**src/rtl/button_deb_pkg.sv**
```systemverilog
// Shared constants and helpers for the multi-channel button debouncer.
// Holds default timing values and the width helpers used to size counters.
package button_deb_pkg;

    localparam int DEF_CLK_FREQ        = 95_000;
    localparam int DEF_DEBOUNCE_PER_MS = 20;
    localparam int DEF_LONG_PRESS_MS   = 1000;
    localparam int DEF_NB_BUTTONS      = 4;

    function automatic int clog2(input int value);
        int result;
        result = 0;
        while ((1 << result) < value) begin
            result = result + 1;
        end
        return result;
    endfunction

    // Width of a counter that must be able to hold max_count itself, never below one bit.
    function automatic int cnt_width(input int max_count);
        int w;
        w = clog2(max_count + 1);
        return (w < 1) ? 1 : w;
    endfunction

    // Width of a counter running 0..modulus-1, never below one bit.
    function automatic int mod_width(input int modulus);
        int w;
        w = clog2(modulus);
        return (w < 1) ? 1 : w;
    endfunction

    localparam int DEF_PRESCALE_W = mod_width(DEF_CLK_FREQ);
    localparam int DEF_DEBOUNCE_W = cnt_width(DEF_DEBOUNCE_PER_MS);
    localparam int DEF_HOLD_W     = cnt_width(DEF_LONG_PRESS_MS);

endpackage

```
**src/rtl/button_deb_chan.sv**
```systemverilog
// One debouncer channel: 2-flop synchroniser, ms-based debounce counter and edge pulses.
// The long-press hold counter exists only when BUTTON_DEB_LONG_PRESS_EN is defined.
module button_deb_chan
    import button_deb_pkg::*;
#(
    parameter int DEBOUNCE_PER_MS = DEF_DEBOUNCE_PER_MS,
    parameter int LONG_PRESS_MS   = DEF_LONG_PRESS_MS
) (
    input  logic clk,
    input  logic rst,
    input  logic ms_tick,
    input  logic button_in,
    output logic button_valid,
    output logic button_rise,
    output logic button_fall,
    output logic button_long
);

    localparam int DEB_W = cnt_width(DEBOUNCE_PER_MS);
    localparam logic [DEB_W-1:0] DEB_LAST = DEB_W'(DEBOUNCE_PER_MS - 1);

    logic             sync1;
    logic             sync;
    logic [DEB_W-1:0] deb_cnt;
    logic             accept;

    if (DEBOUNCE_PER_MS < 1) begin : g_bad_debounce
        $error("button_deb_chan: DEBOUNCE_PER_MS must be >= 1");
    end
    if (LONG_PRESS_MS <= DEBOUNCE_PER_MS) begin : g_bad_long_press
        $error("button_deb_chan: LONG_PRESS_MS must exceed DEBOUNCE_PER_MS");
    end

    always_ff @(posedge clk or negedge rst) begin
        if (!rst) begin
            sync1 <= 1'b0;
            sync  <= 1'b0;
        end else begin
            sync1 <= button_in;
            sync  <= sync1;
        end
    end

    // The tick that brings the count to DEBOUNCE_PER_MS is the one that accepts the new level.
    assign accept = (sync != button_valid) && ms_tick && (deb_cnt == DEB_LAST);

    always_ff @(posedge clk or negedge rst) begin
        if (!rst) begin
            deb_cnt      <= '0;
            button_valid <= 1'b0;
        end else if (sync == button_valid) begin
            deb_cnt <= '0;
        end else if (accept) begin
            deb_cnt      <= '0;
            button_valid <= sync;
        end else if (ms_tick) begin
            deb_cnt <= deb_cnt + DEB_W'(1);
        end
    end

    always_ff @(posedge clk or negedge rst) begin
        if (!rst) begin
            button_rise <= 1'b0;
            button_fall <= 1'b0;
        end else begin
            button_rise <= accept && sync;
            button_fall <= accept && !sync;
        end
    end

`ifdef BUTTON_DEB_LONG_PRESS_EN
    localparam int HOLD_W = cnt_width(LONG_PRESS_MS);
    localparam logic [HOLD_W-1:0] HOLD_MAX  = HOLD_W'(LONG_PRESS_MS);
    localparam logic [HOLD_W-1:0] HOLD_LAST = HOLD_W'(LONG_PRESS_MS - 1);

    logic [HOLD_W-1:0] hold_cnt;

    // Saturation at HOLD_MAX is what limits the long pulse to once per accepted press.
    always_ff @(posedge clk or negedge rst) begin
        if (!rst) begin
            hold_cnt    <= '0;
            button_long <= 1'b0;
        end else begin
            button_long <= 1'b0;
            if (!button_valid) begin
                hold_cnt <= '0;
            end else if (ms_tick && (hold_cnt != HOLD_MAX)) begin
                hold_cnt <= hold_cnt + HOLD_W'(1);
                if (hold_cnt == HOLD_LAST) begin
                    button_long <= 1'b1;
                end
            end
        end
    end
`else
    assign button_long = 1'b0;
`endif

endmodule

```
**src/rtl/button_deb_multi.sv**
```systemverilog
// Multi-channel button debouncer: one shared 1 ms prescaler feeding NB_BUTTONS channels.
// Long-press detection is enabled by defining BUTTON_DEB_LONG_PRESS_EN.
module button_deb_multi
    import button_deb_pkg::*;
#(
    parameter int CLK_FREQ        = DEF_CLK_FREQ,
    parameter int DEBOUNCE_PER_MS = DEF_DEBOUNCE_PER_MS,
    parameter int NB_BUTTONS      = DEF_NB_BUTTONS,
    parameter int LONG_PRESS_MS   = DEF_LONG_PRESS_MS
) (
    input  logic                  clk,
    input  logic                  rst,
    input  logic [NB_BUTTONS-1:0] button_in,
    output logic [NB_BUTTONS-1:0] button_valid,
    output logic [NB_BUTTONS-1:0] button_rise,
    output logic [NB_BUTTONS-1:0] button_fall,
    output logic [NB_BUTTONS-1:0] button_long
);

    localparam int PRE_W = mod_width(CLK_FREQ);
    localparam logic [PRE_W-1:0] PRE_LAST = PRE_W'(CLK_FREQ - 1);

    logic [PRE_W-1:0] pre_cnt;
    logic             ms_tick;

    if (CLK_FREQ < 2) begin : g_bad_clk_freq
        $error("button_deb_multi: CLK_FREQ must be >= 2");
    end
    if (NB_BUTTONS < 1) begin : g_bad_nb_buttons
        $error("button_deb_multi: NB_BUTTONS must be >= 1");
    end

    assign ms_tick = (pre_cnt == PRE_LAST);

    always_ff @(posedge clk or negedge rst) begin
        if (!rst) begin
            pre_cnt <= '0;
        end else if (ms_tick) begin
            pre_cnt <= '0;
        end else begin
            pre_cnt <= pre_cnt + PRE_W'(1);
        end
    end

    for (genvar ch = 0; ch < NB_BUTTONS; ch++) begin : g_chan
        button_deb_chan #(
            .DEBOUNCE_PER_MS (DEBOUNCE_PER_MS),
            .LONG_PRESS_MS   (LONG_PRESS_MS)
        ) u_chan (
            .clk          (clk),
            .rst          (rst),
            .ms_tick      (ms_tick),
            .button_in    (button_in[ch]),
            .button_valid (button_valid[ch]),
            .button_rise  (button_rise[ch]),
            .button_fall  (button_fall[ch]),
            .button_long  (button_long[ch])
        );
    end

endmodule
```
**config.mk**
```make
export PLATFORM = asap7
export DESIGN_NAME = button_deb_multi
export DESIGN_NICKNAME = d
export VERILOG_FILES = /design/src/rtl/button_deb_pkg.sv /design/src/rtl/button_deb_chan.sv /design/src/rtl/button_deb_multi.sv
export SDC_FILE = /design/constraint.sdc
export NUM_CORES = 1
export LEC_CHECK = 0
export BUFFER_PORTS_ARGS = -buffer_cell BUFx2_ASAP7_75t_R
export CAP_MARGIN = 20
export CORE_ASPECT_RATIO = 1.5
export CORE_MARGIN = 2.5
export CORE_UTILIZATION = 60
export CORNER = BC
export DETAILED_ROUTE_END_ITERATION = 7
export GPL_TIMING_DRIVEN = 0
export PLACE_DENSITY = 0.93
export SLEW_MARGIN = 10
export SYNTH_ARGS = -nofsm -noshare
export SYNTH_HDL_FRONTEND = slang
export SYNTH_SLANG_ARGS = --single-unit
```
**constraint.sdc**
```tcl
# times in ps, capacitances in fF
create_clock -name clk -period 410 [get_ports clk]
set_input_delay 41 -clock clk [delete_from_list [all_inputs] [get_ports clk]]
set_output_delay 41 -clock clk [all_outputs]
set_load 1 [all_outputs]
```
# == After elaboration in Yosys (flattened, before gate mapping) ==
# Index checks and enable logic that the tools add are counted.
# word_totals
ff_bits,57
out_inout_bits,16
# classes
reduce_logical,28
n_eq_ne,13
bitwise,4
mux,13
add_sub_neg,5
# ops
operator,n
$mux 5,12
$add 5x1->5 const B,4
$eq 5x5->1 const B,4
$add 17x1->17 const B,1
$eq 17x17->1 const B,1
$mux 17,1
$logic_and 1x1->1,16
$reduce_bool 3->1,4
$reduce_and 2->1,4
$eq 1x1->1,4
$logic_not 1->1,4
$ne 1x1->1,4
$not 1->1,4

# == Logic depth before layout (Yosys ltp) ==
# Gate-level depths: netlist of the first run.
# depth
ltp_word,5
ltp_mapped,7
ltp_nobuf,5

# == By module ==
# A second synthesis of the first run with hierarchy kept.
# unflattened
cells_unflattened,251
hier_area_um2,40.562
# by_module_without_submodules
mod,instances,seq_area_each_um2,cells_per_inst,area_each_um2
button_deb_chan,4,3.791,46,7.217
button_deb_multi,1,6.444,67,11.693

# == Worst setup path after synthesis of the first run ==
# No wires, ideal clock.
# synth_timing
kind,register to register
start,register pre_cnt[0]
end,register g_chan[2].u_chan.deb_cnt[1]
n_path_buf,0
setup_ps,14.6
slack_ps,194.9
t_arrival_ps,200.4
stages_incl_launch_ff,6
path_cell_list,DFFASRHQNx1 > OR3x1 > OR5x1 > OR4x1 > XOR2x2 > AND2x2
# synth_between
elab_chain_cells,5
elab_cells_between_ends,6
# synth_rtl
element,line,text
start: declaration,button_deb_multi.sv:23,logic [PRE_W-1:0] pre_cnt;
start signal: assignment,button_deb_multi.sv:41,pre_cnt <= pre_cnt + PRE_W'(1);
$eq 17x17->1 (*),button_deb_multi.sv:33,assign ms_tick = (pre_cnt == PRE_LAST);
$logic_and 1x1->1 (2 in series),button_deb_chan.sv:45,assign accept = (sync != button_valid) && ms_tick && (deb_cnt == DEB_LAST);
$mux 5,button_deb_chan.sv:53,end else if (accept) begin
$mux 5,button_deb_chan.sv:51,end else if (sync == button_valid) begin
end signal: assignment,button_deb_chan.sv:57,deb_cnt <= deb_cnt + DEB_W'(1);
end: declaration,button_deb_chan.sv:24,logic [DEB_W-1:0] deb_cnt;
# Mark *: on every way between the ends. The rest lies on a longest branch, timed or not.
# A chain may end at the register's enable or synchronous reset.

# == Final worst setup path of the first run ==
# Same ends and word-level chain as after synthesis.

==> qor.yml, run 1 <==
outcome: "finished clean"
die_w_um: 11.9
port_buffers: 17
synth.top_cell.area_share_pct: 50.4
synth_area_um2: 42.9
ys_warn_count: 1
p_sw_share_pct: 30.8
dp_hpwl_um: 534
yosysTopAreaCell: "DFFASRHQNx1"
async_reset_ff_share_pct: 100
min_period_over_period_pct: 56.8
tightest_slew_ps: 179
grt_overflow: 0
p_per_area_nw_per_um2: 5250
cts_tree: "built"
internal-power_uw: 183
clk_pin_slew_ps: 19
p_sw_uw: 81.5
dpl_worst_slack_ps: 182
setup_viol: 0
max_freq_ghz: 4.30
comb_power_share_pct: 5.7
postSynthCellCount: 280
area_growth_pct: 17.4
drc: 0
boundaryPins: 22
grt.total_usage_pct: 5.08
clockBufferDepth: 2
crit_path_end_kind: "register"
arrival_ps: 263
peakVddDrop_uv: 1660
hold_class: "input pin to register"
p_leak_uw: 0.0234
htreeDepth: 3
rsz0062_at_grt: "false"
nNetsFinal: 377
finalCriticalPeriod_ps: 233
fin_setup_tns_ps: 0
die_area_um2: 183
synthFlopType: "DFFASRHQNx1"
yosysSeqAreaShare_pct: 50.4
synth.most_common_cell: "DFFASRHQNx1"
cp-start-kind: "register"
worst_slack_ps: 177
grt_pass1_vias: 2623
timing_worst_setup_path_type: "register to register"
cts_made_buffers: 9
ctsResizeCount: 0
hold_violations: 0
drt_iter0_drc: 66
crit_chain: "OR3x1 -> OR5x1 -> OR4x1 -> XOR2x2 -> AND2x2"
first_pass_iters: 3
viasPerCell: 6.13
slew_violations: 0
initial_core_util_pct: 62.6
reg2reg_slack_ps: 177
synth_area_leaders: "DFFASRHQNx1, XNOR2x2, INVx1"
synthTopCellsByCount: "DFFASRHQNx1, INVx1, AND2x2, AND3x1"
fp.coreArea_um2: 68.5
slew_headroom_pct: 44.2
wl_um: 714
clk_latency_ps: 44
postRouteAntennaNets: 0
grt_max_degree: 58
synth.ff_latch_count: 57
worstPathRequired_ps: 440
clock-sinks: 57
wl_per_cell_um: 1.59
yosys.cell_types.count: 30
cap_violations: 0
antennaDiodeCount: 0
seqPwrFrac_pct: 47.5
finClkSkew_ps: 3.66
finalPower_uw: 265
grt_pass1_wl_um: 1190
drive_gt1_share_pct: 31.7
hold_ws_ps: 6.63
cts_root_buffer: "BUFx2"
cp_slowest_stage_delay_ps: 62
gp_congestion: 0.520
die_h_um: 15.4
num_rows: 37
postLayoutCoreUtil_pct: 73.5
worst-path-max-fanout: 7
vias: 2752
cp_slowest_cell: "DFFASRHQNx1"
avgSynthCellArea_um2: 0.153
clkPwrFrac_pct: 46.8
[area by class of cell]
cell class	instances	area, µm²
Sequential cell	57	21.6
Fill cell	335	18.2
Multi-Input combinational cell	160	17.6
Tie cell	61	2.67
Tap cell	74	2.16
Inverter	42	1.84
Buffer	19	1.72
Timing Repair Buffer	21	1.53
Clock buffer	15	1.20
[repair_timing]
item,CTS,global route
endpoints found under the hold margin,4,0
setup buffers,0,0
hold buffers,4,0
[logic make-up after synthesis]
| kind of cell | share of synthesized area, % |
|---|---|
| simple gates | 24.1 |
| buf+inv | 8.29 |
| flops | 50.4 |
| compound gates | 8.40 |
| xor+xnor | 8.60 |
| other cells | 0.204 |
[per-layer routing]
metal | global-route usage, % | vias up | wire, µm | share of wire (%)
M3 | 11.5 | 167 | 411 | 58
M2 | 9.18 | 1518 | 217 | 30
M7 | 0 | - | 0 | 0
M1 | - | 1043 | - | -
M5 | 2.00 | 0 | 22 | 3.1
M4 | 1.85 | 24 | 63 | 8.8
M6 | 0 | 0 | 0 | 0
[power groups by stage]
stage | clock (µW) | sequential (µW) | combinational, µW
global placement | 0 | 130 | 13.7
CTS | 125 | 126 | 14.6
finish | 124 | 126 | 15.0
global route | 132 | 126 | 16.2
detailed placement | 0 | 130 | 13.7
floorplan | 0 | 129 | 8.44
[critical path, delay by kind of cell (launching register included)]
family / cells / cell delay, ps
AND/OR/NAND/NOR: 4 / 130
flip-flops: 1 / 62
XOR/XNOR: 1 / 25
[cell usage in the layout, fill, tap and decap left out, drive strengths merged]
cell type  count
NOR3           2
TIEHI         57
AO21           5
XOR2           9
OA211          1
XNOR2         14
DFFASRHQN     57
OR2            2
OAI21          3
NAND3          3
NOR2          10
NAND2          7
AND4           9
INV           42
BUF           55
OA21          15
AND5           8
AOI21         10
OR3           17
OR5            6
AND2          17
AND3          17
OR4            5
TIELO          4
[path summary, 6_finish.rpt]
path,start,depth (start not counted),to
min in group asynchronous,rst,1,g_chan[2].u_chan.sync1$_DFF_PN0_
max in group asynchronous,rst,1,g_chan[1].u_chan.button_rise$_DFF_PN0_
max,pre_cnt[0]$_DFF_PN0_,5,g_chan[2].u_chan.deb_cnt[1]$_DFFE_PN0P_
min reg2reg,g_chan[1].u_chan.sync1$_DFF_PN0_,1,g_chan[1].u_chan.sync$_DFF_PN0_
max reg2reg,pre_cnt[0]$_DFF_PN0_,5,g_chan[2].u_chan.deb_cnt[1]$_DFFE_PN0P_
min,button_in[2],2,g_chan[2].u_chan.sync1$_DFF_PN0_
[state kept, by name, indices dropped and copies added (netlist names)]
name and count:
g_chan.u_chan.button_valid 4, g_chan.u_chan.sync1 4, g_chan.u_chan.button_fall 4, g_chan.u_chan.sync 4, pre_cnt 17, g_chan.u_chan.button_rise 4
g_chan.u_chan.deb_cnt 20
[metrics by stage]
step                      cells  instance area (µm²)
after detailed placement    430                 48.9
after floorplan             339                 45.5
final                       449                 50.4
after CTS                   449                 50.4
after global placement      430                 48.9
after global routing        449                 50.4
Power figures use the tool's default switching activity.
==> run 2, diff against run 1 <==
--- a/config.mk
+++ b/config.mk
@@ -5,6 +5,7 @@
 export SDC_FILE = /design/constraint.sdc
 export NUM_CORES = 1
 export LEC_CHECK = 0
+export ABC_AREA = 1
 export BUFFER_PORTS_ARGS = -buffer_cell BUFx2_ASAP7_75t_R
 export CAP_MARGIN = 20
 export CORE_ASPECT_RATIO = 1.5
==> constraint.sdc (replaced) <==
# times in ps, capacitances in fF
create_clock -name clk -period 220 [get_ports clk]
set_input_delay 22 -clock clk [delete_from_list [all_inputs] [get_ports clk]]
set_output_delay 22 -clock clk [all_outputs]
set_load 1 [all_outputs]
==> qor.yml, run 2 <==
postSynthCellCount: 356
slew_headroom_pct: 38.4
final_cell_mix: "INVx1, DFFASRHQNx1, TIEHIx1"
boundaryPins: 22
fp.coreArea_um2: 83.1
dpl_worst_slack_ps: 26.9
synth.ff_latch_count: 57
initial_core_util_pct: 61.9
synth_area_um2: 51.4
timing_worst_setup_path_type: "register to register"
clkPwrFrac_pct: 58.2
hold_class: "input pin to async pin"
tightest_slew_ps: 197
finalPower_uw: 668
cts_made_buffers: 9
setup_viol: 0
grt_pass1_vias: 2963
largest_reg_flops: 20
clk_pin_slew_ps: 14
async_reset_ff_share_pct: 100
wl_per_cell_um: 1.45
largestRegisters: "g_chan.u_chan.deb_cnt (20), pre_cnt (17)"
die_h_um: 16.3
final_common_cell: "INVx1"
cp_slowest_cell: "DFFASRHQNx1"
area_growth_pct: 17.9
synth.top_cell.area_share_pct: 42.0
top_register: "g_chan.u_chan.deb_cnt"
htreeDepth: 3
cpLargestDelayFamily: "simple AND/OR/NAND/NOR gates"
yosysTopAreaCell: "DFFASRHQNx1"
placed_cells: 514
avgSynthCellArea_um2: 0.144
antennaDiodeCount: 0
comb_power_share_pct: 6.5
p_sw_share_pct: 26.0
peakVddDrop_uv: 4520
grt_pass1_wl_um: 1330
finalInstanceArea_um2: 60.7
path_buf_inv: 0
dp_hpwl_um: 584
synth_area_leaders: "DFFASRHQNx1, NAND2x1, NOR2x1"
worstPathRequired_ps: 251
yosysSeqAreaShare_pct: 42.0
drive_gt1_share_pct: 28.5
clock-sinks: 57
seqPwrFrac_pct: 35.3
synthTopCellsByCount: "INVx1, DFFASRHQNx1, NAND2x1"
die_area_um2: 205
first_pass_iters: 5
finalCriticalPeriod_ps: 198
cp_slowest_stage_delay_ps: 61
nNetsFinal: 461
p_leak_uw: 0.0304
crit_chain: "NOR2x1 -> NAND3x1 -> NOR3x2 -> AO21x1 -> NAND2x1"
hold_violations: 0
wl_um: 783
synthFlopType: "DFFASRHQNx1"
postRouteAntennaNets: 0
rsz0062_at_grt: "false"
ys_warn_count: 1
clk_latency_ps: 46
clockBufferDepth: 2
viasPerCell: 5.57
finClkSkew_ps: 3.10
fin_setup_tns_ps: 0
cts_root_buffer: "BUFx4"
max_freq_ghz: 5.05
yosys.cell_types.count: 30
dpl-instance-area_um2: 57.6
cts_tree: "built"
cap_violations: 0
p_per_area_nw_per_um2: 11000
instances_no_fill: 541
p_sw_uw: 174
vias: 3011
synth.most_common_cell: "INVx1"
port_buffers: 17
gp_congestion: 0.550
cp-startpoint: "pre_cnt[12]$_DFF_PN0_"
min_period_over_period_pct: 90.1
slew_violations: 0
outcome: "finished clean"
grt_overflow: 0
grt_max_degree: 58
worst_slack_ps: 21.8
die_w_um: 12.6
drc: 0
arrival_ps: 229
cp-start-kind: "register"
r2r_start: "pre_cnt[12]$_DFF_PN0_"
worst-path-max-fanout: 10
internal-power_uw: 494
grt.total_usage_pct: 4.90
crit_path_end_kind: "register"
drt_iter0_drc: 71
num_rows: 41
## run 2: cell count changes after synthesis, moves of 8 or more
cell / delta
INVx1: +21
NAND2x1: +33
NAND2x2: +8
NOR2x1: +22
NOR2x2: +14
OA21x2: -15
OAI21x1: +18
OR3x1: -16
XNOR2x2: -13
XOR2x2: +8
## run 2: worst paths after layout
kind,to,slack [ps],depth (start not counted)
min in group clk,g_chan[1].u_chan.sync1$_DFF_PN0_,10,4
max in group asynchronous,g_chan[1].u_chan.deb_cnt[2]$_DFFE_PN0P_,167,1
worst min-delay path,pre_cnt[15]$_DFF_PN0_,10,1
worst max register to register,g_chan[1].u_chan.button_valid$_DFFE_PN0P_,22,5
worst min register to register,g_chan[0].u_chan.sync$_DFF_PN0_,31,1
worst max-delay path,g_chan[1].u_chan.button_valid$_DFFE_PN0P_,22,5
## run 2: power by group through the flow
stage | sequential, µW | combinational (µW) | clock (µW)
2_1_floorplan | 241 | 27.6 | 0
3_3_place_gp | 241 | 37.8 | 0
3_5_place_dp | 241 | 38.2 | 0
4_1_cts | 236 | 42.9 | 391
5_1_grt | 235 | 46.5 | 403
6_report | 235 | 43.6 | 389
## run 2: repair_timing
| action | in CTS | in global routing |
|---|---|---|
| gates resized for setup | 0 | 0 |
| endpoints found under the hold margin | 4 | 0 |
| setup buffers | 0 | 0 |
| hold buffers | 12 | 0 |
## run 2: cell type report
| class | count | area (µm²) |
|---|---|---|
| plain buffers | 22 | 2.27 |
| clock buffers | 15 | 2.14 |
| fillers | 398 | 22.4 |
| inverters | 68 | 3.18 |
| multi-input cells | 207 | 24.3 |
| flip-flops and latches | 57 | 21.6 |
| well taps | 82 | 2.39 |
| tie cells | 61 | 2.67 |
| repair buffers | 29 | 2.11 |
## run 2: metal layers
metal	wire (µm)	up-vias	GRT usage, %
M7	0	-	0
M5	23	0	1.82
M6	0	0	0
M4	52	29	1.37
M3	460	116	11.7
M1	-	1184	-
M2	246	1682	8.68
## run 2: logic make-up (layout without fill, tap and decap cells)
group                  Yosys count  count (layout)  share of synthesized area [%]
AO/OA/AOI/OAI                   43              43                           9.53
XOR/XNOR                        22              22                           6.97
flip-flops                      57              57                           42.0
AND/OR/NAND/NOR                142             142                           30.7
other                            2              61                          0.170
buffers and inverters           90             134                           10.6
## run 2: through the flow
step / utilization [%] / hold WS [ps]
floorplan: - / 5.10
global placement: 69.4 / 23.1
detailed placement: 69.4 / 23.2
CTS: 73.0 / 8.19
global route: 73.0 / 8.12
finish: 73.0 / 9.99
==> run 3, diff against run 2 <==
--- a/config.mk
+++ b/config.mk
@@ -7,11 +7,11 @@
 export LEC_CHECK = 0
 export ABC_AREA = 1
 export BUFFER_PORTS_ARGS = -buffer_cell BUFx2_ASAP7_75t_R
-export CAP_MARGIN = 20
 export CORE_ASPECT_RATIO = 1.5
 export CORE_MARGIN = 2.5
 export CORE_UTILIZATION = 60
 export CORNER = BC
+export CTS_BUF_LIST = BUFx8_ASAP7_75t_R
 export DETAILED_ROUTE_END_ITERATION = 7
 export GPL_TIMING_DRIVEN = 0
 export PLACE_DENSITY = 0.93
==> qor.yml, run 3 (synthesis results as in run 2) <==
outcome: "finished clean"
cp_slowest_cell: "DFFASRHQNx1"
tightest_slew_ps: 188
hold_ws_ps: 4.76
wl_um: 780
peakVddDrop_uv: 4660
die_w_um: 12.6
worst_slack_ps: 22.7
wl_per_cell_um: 1.45
final_common_cell: "INVx1"
dpl_worst_slack_ps: 26.9
drt-m2-wl_um: 244
rsz0062_at_grt: "false"
vias: 3016
hold_violations: 0
r2r_cells: 5
arrival_ps: 223
clock-sinks: 57
gp_congestion: 0.550
hold_depth: 3
clk_pin_slew_ps: 11
grt_pass1_vias: 2947
crit_path_end_kind: "register"
num_rows: 41
htreeDepth: 3
largestRegisters: "g_chan.u_chan.deb_cnt (20), pre_cnt (17)"
drive_gt1_share_pct: 27.9
top_layer: "M5"
area_growth_pct: 17.6
slew_headroom_pct: 41.1
timing_worst_setup_path_type: "register to register"
fin_setup_tns_ps: 0
worstPathRequired_ps: 245
cp_slowest_stage_delay_ps: 60
drt_iter0_drc: 124
final_cell_mix: "INVx1, DFFASRHQNx1, TIEHIx1"
drc: 0
grt_pass1_wl_um: 1330
boundaryPins: 22
top_register: "g_chan.u_chan.deb_cnt"
cp-start-kind: "register"
cts_setup_buffers: 0
wl_m3_um: 455
hold_buffers: 8
slew_violations: 0
routed-wl-m4_um: 56
finClkSkew_ps: 2.42
antennaDiodeCount: 0
setup_viol: 0
cts_tree: "built"
cts_made_buffers: 9
finalPower_uw: 676
grt_max_degree: 58
postRouteAntennaNets: 0
cts_root_buffer: "BUFx8"
viasPerCell: 5.62
finalCriticalPeriod_ps: 197
first_pass_iters: 4
grt_overflow: 0
p_leak_uw: 0.0304
worst-path-max-fanout: 10
p_per_area_nw_per_um2: 11200
largest_reg_flops: 20
grt.total_usage_pct: 4.91
die_area_um2: 205
dp_hpwl_um: 584
postLayoutCoreUtil_pct: 72.8
port_buffers: 17
clockBufferDepth: 2
ctsResizeCount: 0
crit_chain: "NOR2x1 -> NAND3x1 -> NOR3x2 -> AO21x1 -> NAND2x1"
cap_violations: 0
clk_latency_ps: 40
die_h_um: 16.3
initial_core_util_pct: 61.9
hold_class: "input pin to register"
min_period_over_period_pct: 89.7
fp.coreArea_um2: 83.1
nNetsFinal: 457
max_freq_ghz: 5.07
## run 3: cell types whose count changed in the layout (fill, tap and decap cells not counted), sizes merged
cell / change
BUF: -7
INV: +3
## run 3: area by class of cell
class                      count  area, µm²
inverter                      68       3.18
tap                           82       2.39
fill                         396       22.6
tie                           61       2.67
clock inverter                 3      0.175
buffer                        22       2.27
multi-input combinational    207       24.3
sequential                    57       21.6
clock buffer                  12       2.10
timing repair buffer          25       1.82
## run 3: worst max-delay path: cells and delay by family (launching register included)
family / cells / cell delay (ps)
compound gates: 1 / 26
flops: 1 / 60
simple gates: 4 / 92
## run 3: final timing paths
path,end,startpoint,slack [ps]
max,g_chan[2].u_chan.button_valid$_DFFE_PN0P_,pre_cnt[12]$_DFF_PN0_,23
max in group asynchronous,g_chan[3].u_chan.deb_cnt[2]$_DFFE_PN0P_,rst,164
max reg2reg,g_chan[2].u_chan.button_valid$_DFFE_PN0P_,pre_cnt[12]$_DFF_PN0_,23
min reg2reg,g_chan[2].u_chan.sync$_DFF_PN0_,g_chan[2].u_chan.sync1$_DFF_PN0_,32
min in group asynchronous,pre_cnt[15]$_DFF_PN0_,rst,18
min,g_chan[1].u_chan.sync1$_DFF_PN0_,button_in[1],5
## run 3: report_power, final
group          switching [µW]  leakage (µW)  internal [µW]
Clock                     148       0.00192            249
Sequential               2.02       0.00592            235
Combinational            31.5        0.0225           10.4
## run 3: stage by stage
stage,area (µm²),std cells
after global placement,57.6,514
after global routing,60.5,537
final,60.5,537
after floorplan,54.0,415
after detailed placement,57.6,514
after CTS,60.5,537
## run 3: metal layers
metal  vias up  track usage [%]
M6           0                0
M2        1650             8.87
M7           -                0
M5           0             1.94
M4          29             1.40
M3         160             11.4
M1        1177                -
